### src/rtl/selectedcard_renderer.sv
// Read-side client of the selected-card sprite memory: hit-tests the scan position
// against a per-frame latched card box, fetches sprite texels and realigns them with the scan.
module selectedcard_renderer #(
  parameter int SPR_W     = 16,
  parameter int SPR_H     = 32,
  parameter int BLINK_BIT = 4
) (
  input  logic       clock,
  input  logic       reset,
  input  logic [7:0] hcount,
  input  logic [7:0] vcount,
  input  logic       pixel_en,
  input  logic       frame_start,
  input  logic [7:0] card_x,
  input  logic [7:0] card_y,
  input  logic       show,
  input  logic       blink_en,
  output logic       RE,
  output logic [8:0] rAddr,
  input  logic [2:0] ramData,
  output logic [2:0] pixColor,
  output logic       pixValid
);

  localparam int XW = $clog2(SPR_W);
  localparam int YW = $clog2(SPR_H);

  logic [7:0] sx_reg, sy_reg;
  logic       sshow_reg, sblink_reg;
  logic [4:0] fcnt_reg;
  logic       hit_d1_reg, hit_d2_reg;

  logic          hidden;
  logic [8:0]    h9, v9, x_lo, y_lo, x_hi, y_hi;
  logic          in_x, in_y, hit;
  logic [XW-1:0] dx;
  logic [YW-1:0] dy;
  logic [8:0]    addr;

  // Box bounds are widened to 9 bits so a card near the right/bottom edge clips instead of wrapping.
  always_comb begin
    hidden = sblink_reg & fcnt_reg[BLINK_BIT];
    h9     = {1'b0, hcount};
    v9     = {1'b0, vcount};
    x_lo   = {1'b0, sx_reg};
    y_lo   = {1'b0, sy_reg};
    x_hi   = x_lo + 9'(SPR_W);
    y_hi   = y_lo + 9'(SPR_H);
    in_x   = (h9 >= x_lo) && (h9 < x_hi);
    in_y   = (v9 >= y_lo) && (v9 < y_hi);
    hit    = pixel_en & sshow_reg & ~hidden & in_x & in_y;
    dx     = hcount[XW-1:0] - sx_reg[XW-1:0];
    dy     = vcount[YW-1:0] - sy_reg[YW-1:0];
    addr   = {dy, dx};
  end

  // Shadow state: a pixel coincident with frame_start still sees the previous frame's values.
  always_ff @(posedge clock or posedge reset) begin
    if (reset) begin
      sx_reg     <= '0;
      sy_reg     <= '0;
      sshow_reg  <= 1'b0;
      sblink_reg <= 1'b0;
      fcnt_reg   <= '0;
    end else if (frame_start) begin
      sx_reg     <= card_x;
      sy_reg     <= card_y;
      sshow_reg  <= show;
      sblink_reg <= blink_en;
      fcnt_reg   <= fcnt_reg + 5'd1;
    end
  end

  // Three-stage pipeline: request, memory access, colour output.
  always_ff @(posedge clock or posedge reset) begin
    if (reset) begin
      RE         <= 1'b0;
      rAddr      <= '0;
      hit_d1_reg <= 1'b0;
      hit_d2_reg <= 1'b0;
      pixColor   <= '0;
      pixValid   <= 1'b0;
    end else begin
      RE         <= hit;
      hit_d1_reg <= hit;
      hit_d2_reg <= hit_d1_reg;
      if (hit)
        rAddr <= addr;
      pixColor <= hit_d2_reg ? ramData : 3'b000;
      pixValid <= hit_d2_reg && (ramData != 3'b000);
    end
  end

endmodule

### config.mk
export PLATFORM = ihp-sg13g2
export DESIGN_NAME = selectedcard_renderer
export DESIGN_NICKNAME = d
export VERILOG_FILES = /design/src/rtl/selectedcard_renderer.sv
export SDC_FILE = /design/constraint.sdc
export NUM_CORES = 1
export LEC_CHECK = 0
export ABC_AREA = 1
export BUFFER_PORTS_ARGS = -buffer_cell sg13g2_buf_2
export CORE_ASPECT_RATIO = 1.25
export CORE_MARGIN = 25
export CORE_UTILIZATION = 54
export CTS_CLUSTER_SIZE = 4
export DETAILED_ROUTE_END_ITERATION = 8
export PLACE_DENSITY = 0.84
export SYNTH_ARGS = -nofsm -noshare
export SYNTH_HDL_FRONTEND = slang
export SYNTH_SLANG_ARGS = --single-unit
### constraint.sdc
create_clock -name clock -period 1.6 [get_ports clock]
set_input_delay 0.4 -clock clock [delete_from_list [all_inputs] [get_ports clock]]
set_output_delay 0.4 -clock clock [all_outputs]
set_load 0.02 [all_outputs]
==> results.py, run 1 <==
metrics = {
    "cts": {
        "h-tree-depth": 3,
        "clockRootBuffer": "buf_4",
        "cts_resized": 0,
        "post-cts-setup-buffers": 0,
        "hold_buffers": 0,
        "cts_buffers": 9,
        "cts_tree": "done",
        "clk_path_buf_depth": 2,
        "cts.sinks": 38,
        "clk_latency_ns": 0.23,
        "clk_pin_slew_ns": 0.05,
    },
    "worst_setup_path": {
        "cp_max_fo": 7,
        "worstReg2RegStart": "sx_reg[4]$_DFFE_PP0P_",
        "crit_slowest_cell": "dfrbpq_1",
        "r2r_end": "rAddr[1]$_DFFE_PP0P_",
        "rr_worst_depth": 13,
        "cp_cell_sequence": "nand3_1 -> nand2b_1 -> nand3_1 -> nor2b_2 -> nand2_2 -> nand3_1 -> a21oi_1 -> nand2_1 -> nor2_2 -> nand2_2 -> buf_2 -> nand2_1 -> nand2_1",
        "critPathLaunchType": "flop",
        "cp.depth": 13,
        "cp_top_family": "simple AND/OR/NAND/NOR gates",
        "critical_path_class": "reg2reg",
        "cp.arrival_ns": 1.52,
        "startpoint": "sx_reg[4]$_DFFE_PP0P_",
        "crit_end": "rAddr[1]$_DFFE_PP0P_",
        "worst-endpoint-required_ns": 1.71,
        "crit_path_end_kind": "flop",
        "slowest_delay_ns": 0.25,
        "cp_num_buf_inv": 1,
        "r2r_setup_slack_ns": 0.19,
    },
    "route": {
        "top_layer_used": "Metal4",
        "num_vias": 1663,
        "wl_per_cell_microns": 20.62,
        "routed-wl-metal3_mm": 2.835,
        "wirelength_mm": 6.702,
        "drc": 0,
        "metal2_length_mm": 3.703,
        "viasPerCell": 5.117,
        "drt-initial-drc-count": 96,
        "ant_nets": 0,
        "dr_wl_metal4_microns": 162,
        "drtPass1Iterations": 4,
    },
    "hold_path": {
        "whs_path_depth": 0,
        "worstHoldPathType": "reg2reg",
    },
    "synth": {
        "synth_top_area_share_pct": 50.62,
        "ys_ff_latch": 38,
        "postSynthAreaPerCell_sq_um": 15.01,
        "syn_inst": 245,
        "yosys.area.top_type": "dfrbpq_1",
        "synthTopCellsByArea": "dfrbpq_1 51%, nand2_1 13%, xnor2_1 4.7%, nand3_1 4.7%, inv_1 4.4%",
        "ys_seq_area_share_pct": 50.62,
        "synth_area_sq_um": 3678,
        "synth_cell_types": 21,
        "syn_nets": 286,
        "yosysWarnings": 1,
    },
    "floorplan": {
        "die_x_microns": 123.8,
        "start_util_pct": 55.56,
        "core_area_sq_um": 6619,
        "rows": 24,
        "taps": 0,
        "die_area_sq_um": 17620,
        "die_h_microns": 142.3,
        "io_pins": 55,
    },
    "timing": {
        "finalHoldViolations": 0,
        "fmax_ghz": 0.7078,
        "finalSetupViolCount": 0,
        "slew_headroom_pct": 90.27,
        "fin_tns_setup_ns": 0,
        "fanout_violations": 0,
        "rsz0062_at_grt": "no",
        "timing.final.ws_setup_ns": 0.1872,
        "skew_ns": 0.008423,
        "min_period_ns": 1.413,
        "drv_slew": 0,
        "finalCritPeriodShare_pct": 88.30,
        "worst_pin_slew_ns": 0.2439,
    },
    "grt": {
        "grt_pass1_wl_mm": 10.53,
        "grt_max_degree": 9,
        "grtUsageTotal_pct": 5.515,
        "antenna_found_initial": 0,
        "grt_remaining_overflow": 0,
        "grt_pass1_vias": 1686,
    },
    "finish": {
        "layout.cells.most_common_list": "65 x nand2_1, 58 x buf_2, 38 x dfrbpq_1, 32 x inv_1, 19 x nand3_1",
        "drive_gt1_share_pct": 25.85,
        "final_common_cell": "nand2_1",
        "n_antenna_cell": 0,
        "fin_area_sq_um": 4425,
        "largest_reg_flops": 9,
        "final-seq-area_sq_um": 1862,
        "final_cells": 325,
        "nets": 366,
        "multi_input_area_sq_um": 1602,
        "nFillCells": 345,
        "syn_to_final_growth_pct": 20.33,
    },
    "placement": {
        "place_congestion": 0.4861,
        "post-place-ws_ns": -0.007362,
        "dp_hpwl_mm": 5.563,
        "dp_cells": 314,
        "placed_area_sq_um": 4284,
        "io_buffers": 54,
    },
    "pwr": {
        "ir_drop_mv": 4.089,
        "power_density_nw_per_um2": 575.5,
        "p_leak_nw": 161.0,
        "total_power_mw": 2.547,
    },
    "job": {
        "drv_cap": 0,
    },
    "status": {
        "status": "finished clean",
    },
}
## per-layer routing
metal | track usage, % | vias to the layer above
Metal2 | 14.89 | 674
Metal5 | 0 | -
Metal4 | 0 | 0
Metal1 | - | 956
Metal3 | 8.079 | 33
## worst min path at each step
| stage | startpoint | to | slack, ns |
|---|---|---|---|
| 2_1_floorplan | hit_d1_reg$_DFF_PP0_ | hit_d2_reg$_DFF_PP0_ | 0.25 |
| 3_3_place_gp | hit_d1_reg$_DFF_PP0_ | hit_d2_reg$_DFF_PP0_ | 0.20 |
| 3_5_place_dp | hit_d1_reg$_DFF_PP0_ | hit_d2_reg$_DFF_PP0_ | 0.20 |
| 4_1_cts | hit_d1_reg$_DFF_PP0_ | hit_d2_reg$_DFF_PP0_ | 0.21 |
| 5_1_grt | hit_d1_reg$_DFF_PP0_ | hit_d2_reg$_DFF_PP0_ | 0.22 |
| 6_report | hit_d1_reg$_DFF_PP0_ | hit_d2_reg$_DFF_PP0_ | 0.21 |
## kinds of logic (layout without fill, tap and decap cells)
| logic type | count (synthesis) | in the layout | synth area share [%] |
|---|---|---|---|
| xor gates and xnor gates | 17 | 17 | 6.710 |
| and+or+nand+nor | 121 | 121 | 26.64 |
| AOI/OAI and AO/OA | 25 | 25 | 6.756 |
| DFF | 38 | 38 | 50.62 |
| muxes | 7 | 7 | 3.453 |
| buffers and inverters | 37 | 117 | 5.822 |
## through the flow
step / hold slack, ns / util, %
CTS: 0.2109 / 66.86
global route: 0.2207 / 66.86
detailed placement: 0.1970 / 64.72
floorplan: 0.2506 / -
finish: 0.2084 / 66.86
global placement: 0.1984 / 64.72
## where the power goes
group          internal (mW)  switching (mW)
registers               1.56          0.0799
clock network          0.210           0.208
logic                  0.228           0.264
## Yosys cell counts
library cell	number
nand2_2	6
nand2b_2	1
a21oi_2	3
nor2b_1	4
a21oi_1	4
nand3_1	19
dfrbpq_1	38
inv_1	30
buf_1	4
a22oi_1	3
xor2_1	5
nor2_2	2
xnor2_1	12
nor2b_2	2
nand2_1	65
nor4_1	1
o21ai_1	15
inv_2	3
nor2_1	16
mux2_1	7
nand2b_1	5
## layout make-up
type / count / share of cell area [%]
sequential: 38 / 42.07
inverter: 33 / 4.182
multi-input combinational: 170 / 36.20
clock buffer: 9 / 2.952
timing repair buffer: 73 / 14.35
clock inverter: 2 / 0.2460
## worst register-to-register path, stage delays in order (launching register included)
cell and delay (ns):
dfrbpq_1 0.25, nand3_1 0.18, nand2b_1 0.12, nand3_1 0.05, nor2b_2 0.04, nand2_2 0.03
nand3_1 0.06, a21oi_1 0.08, nand2_1 0.08, nor2_2 0.09, nand2_2 0.11, buf_2 0.12
nand2_1 0.04, nand2_1 0.04
(Power assumes the default switching activity.)
==> inputs of run 2 (changes only) <==
--- a/config.mk
+++ b/config.mk
@@ -12,6 +12,7 @@
 export CORE_UTILIZATION = 54
 export CTS_CLUSTER_SIZE = 4
 export DETAILED_ROUTE_END_ITERATION = 8
+export MAX_ROUTING_LAYER = Metal4
 export PLACE_DENSITY = 0.84
 export SYNTH_ARGS = -nofsm -noshare
 export SYNTH_HDL_FRONTEND = slang
==> results.py, run 2 (synthesis gave the netlist of run 1 again) <==
metrics = {
    "finish": {
        "layout.cells.most_common_list": "65 x nand2_1, 58 x buf_2, 38 x dfrbpq_1, 32 x inv_1, 19 x nand3_1",
        "nFillCells": 345,
        "nets": 366,
        "final_common_cell": "nand2_1",
        "n_antenna_cell": 0,
        "drive_gt1_share_pct": 25.85,
        "largest_reg_flops": 9,
        "final_cells": 325,
        "syn_to_final_growth_pct": 20.33,
    },
    "timing": {
        "min_period_ns": 1.413,
        "fanout_violations": 0,
        "skew_ns": 0.008455,
        "slew_headroom_pct": 90.31,
        "drv_slew": 0,
        "rsz0062_at_grt": "no",
        "worst_pin_slew_ns": 0.2429,
        "fmax_ghz": 0.7077,
        "finalHoldViolations": 0,
        "finalCritPeriodShare_pct": 88.31,
        "finalSetupViolCount": 0,
    },
    "pwr": {
        "p_leak_nw": 161.0,
        "total_power_mw": 2.548,
        "ir_drop_mv": 4.129,
        "power_density_nw_per_um2": 575.9,
    },
    "floorplan": {
        "start_util_pct": 55.56,
        "rows": 24,
        "core_area_sq_um": 6619,
        "die_area_sq_um": 17620,
        "die_x_microns": 123.8,
        "taps": 0,
        "io_pins": 55,
        "die_h_microns": 142.3,
    },
    "worst_setup_path": {
        "worstReg2RegStart": "sx_reg[4]$_DFFE_PP0P_",
        "cp_max_fo": 7,
        "critical_path_class": "reg2reg",
        "r2r_setup_slack_ns": 0.19,
        "cp_num_buf_inv": 1,
        "cp_cell_sequence": "nand3_1 -> nand2b_1 -> nand3_1 -> nor2b_2 -> nand2_2 -> nand3_1 -> a21oi_1 -> nand2_1 -> nor2_2 -> nand2_2 -> buf_2 -> nand2_1 -> nand2_1",
        "critPathLaunchType": "flop",
        "cp.arrival_ns": 1.52,
        "worst-endpoint-required_ns": 1.71,
        "r2r_end": "rAddr[1]$_DFFE_PP0P_",
        "cp_top_family": "simple AND/OR/NAND/NOR gates",
        "slowest_delay_ns": 0.25,
        "crit_slowest_cell": "dfrbpq_1",
        "rr_worst_depth": 13,
        "crit_path_end_kind": "flop",
    },
    "cts": {
        "cts_resized": 0,
        "hold_buffers": 0,
        "cts_buffers": 9,
        "h-tree-depth": 3,
        "clk_path_buf_depth": 2,
        "cts_tree": "done",
        "clk_latency_ns": 0.23,
        "clk_pin_slew_ns": 0.05,
        "clockRootBuffer": "buf_4",
        "cts.sinks": 38,
        "post-cts-setup-buffers": 0,
    },
    "grt": {
        "antenna_found_initial": 0,
        "grt_remaining_overflow": 0,
        "grt_pass1_vias": 1697,
        "grtUsageTotal_pct": 7.701,
        "grt_max_degree": 9,
        "grt_pass1_wl_mm": 10.56,
    },
    "route": {
        "drtPass1Iterations": 4,
        "wl_per_cell_microns": 20.62,
        "viasPerCell": 5.191,
        "ant_nets": 0,
        "num_vias": 1687,
        "drc": 0,
        "wirelength_mm": 6.700,
        "drt-initial-drc-count": 75,
    },
    "placement": {
        "dp_cells": 314,
        "io_buffers": 54,
        "place_congestion": 0.5978,
        "dp_hpwl_mm": 5.563,
    },
    "status": {
        "status": "finished clean",
    },
    "job": {
        "drv_cap": 0,
    },
    "hold_path": {
        "min_from": "hit_d1_reg$_DFF_PP0_",
        "worstHoldEndpoint": "hit_d2_reg$_DFF_PP0_",
        "whs_path_depth": 0,
        "worstHoldPathType": "reg2reg",
    },
}
==> run 2: cell counts in the layout (fill, tap and decap cells not counted) <==
No cell type changed its count.
==> run 2: area by class of cell <==
cell class	instances	area [sq um]	share of cell area, %
clock buffers	9	130.6	2.952
flip-flops and latches	38	1862	42.07
multi-input cells	170	1602	36.20
inverters	33	185.1	4.182
repair buffers	73	635.0	14.35
clock inverters	2	10.89	0.2460
==> run 2: metal layers <==
layer	GRT usage [%]	vias to the layer above	routed length, microns
Metal5	-	-	0
Metal4	0	0	269
Metal3	8.099	50	2825
Metal2	14.87	681	3605
Metal1	-	956	-
==> run 2: power breakdown <==
part           internal [mW]  switching (mW)
Sequential              1.56          0.0793
Clock                  0.210           0.210
Combinational          0.228           0.265
==> run 2: how the worst max path moves through the flow <==
stage,start,depth (start not counted),to,slack (ns)
CTS,sx_reg[4]$_DFFE_PP0P_,13,rAddr[1]$_DFFE_PP0P_,0.20
global placement,hcount[0],16,rAddr[2]$_DFFE_PP0P_,0.03
global route,sx_reg[4]$_DFFE_PP0P_,13,rAddr[3]$_DFFE_PP0P_,0.03
finish,sx_reg[4]$_DFFE_PP0P_,13,rAddr[1]$_DFFE_PP0P_,0.19
detailed placement,hcount[0],16,rAddr[1]$_DFFE_PP0P_,-0.007
floorplan,vcount[1],14,rAddr[0]$_DFFE_PP0P_,0.17
==> run 2: worst register-to-register path, delay by kind of cell, from the launching register on <==
kind | cells | stage delay (ns)
flops | 1 | 0.25
compound gates | 1 | 0.08
buf+inv | 1 | 0.12
simple gates | 11 | 0.84
==> run 2: stage by stage <==
stage          util (%)  setup TNS (ns)  worst slack [ns]  hold WS (ns)  cell area [sq um]
6_report          66.86               0            0.1871        0.2084               4425
3_3_place_gp      64.72               0           0.03135        0.1984               4284
2_1_floorplan         -               0            0.1655        0.2506               3678
5_1_grt           66.86               0           0.03433        0.2207               4425
4_1_cts           66.86               0            0.2017        0.2109               4425
3_5_place_dp      64.72        -0.01024         -0.007362        0.1970               4284
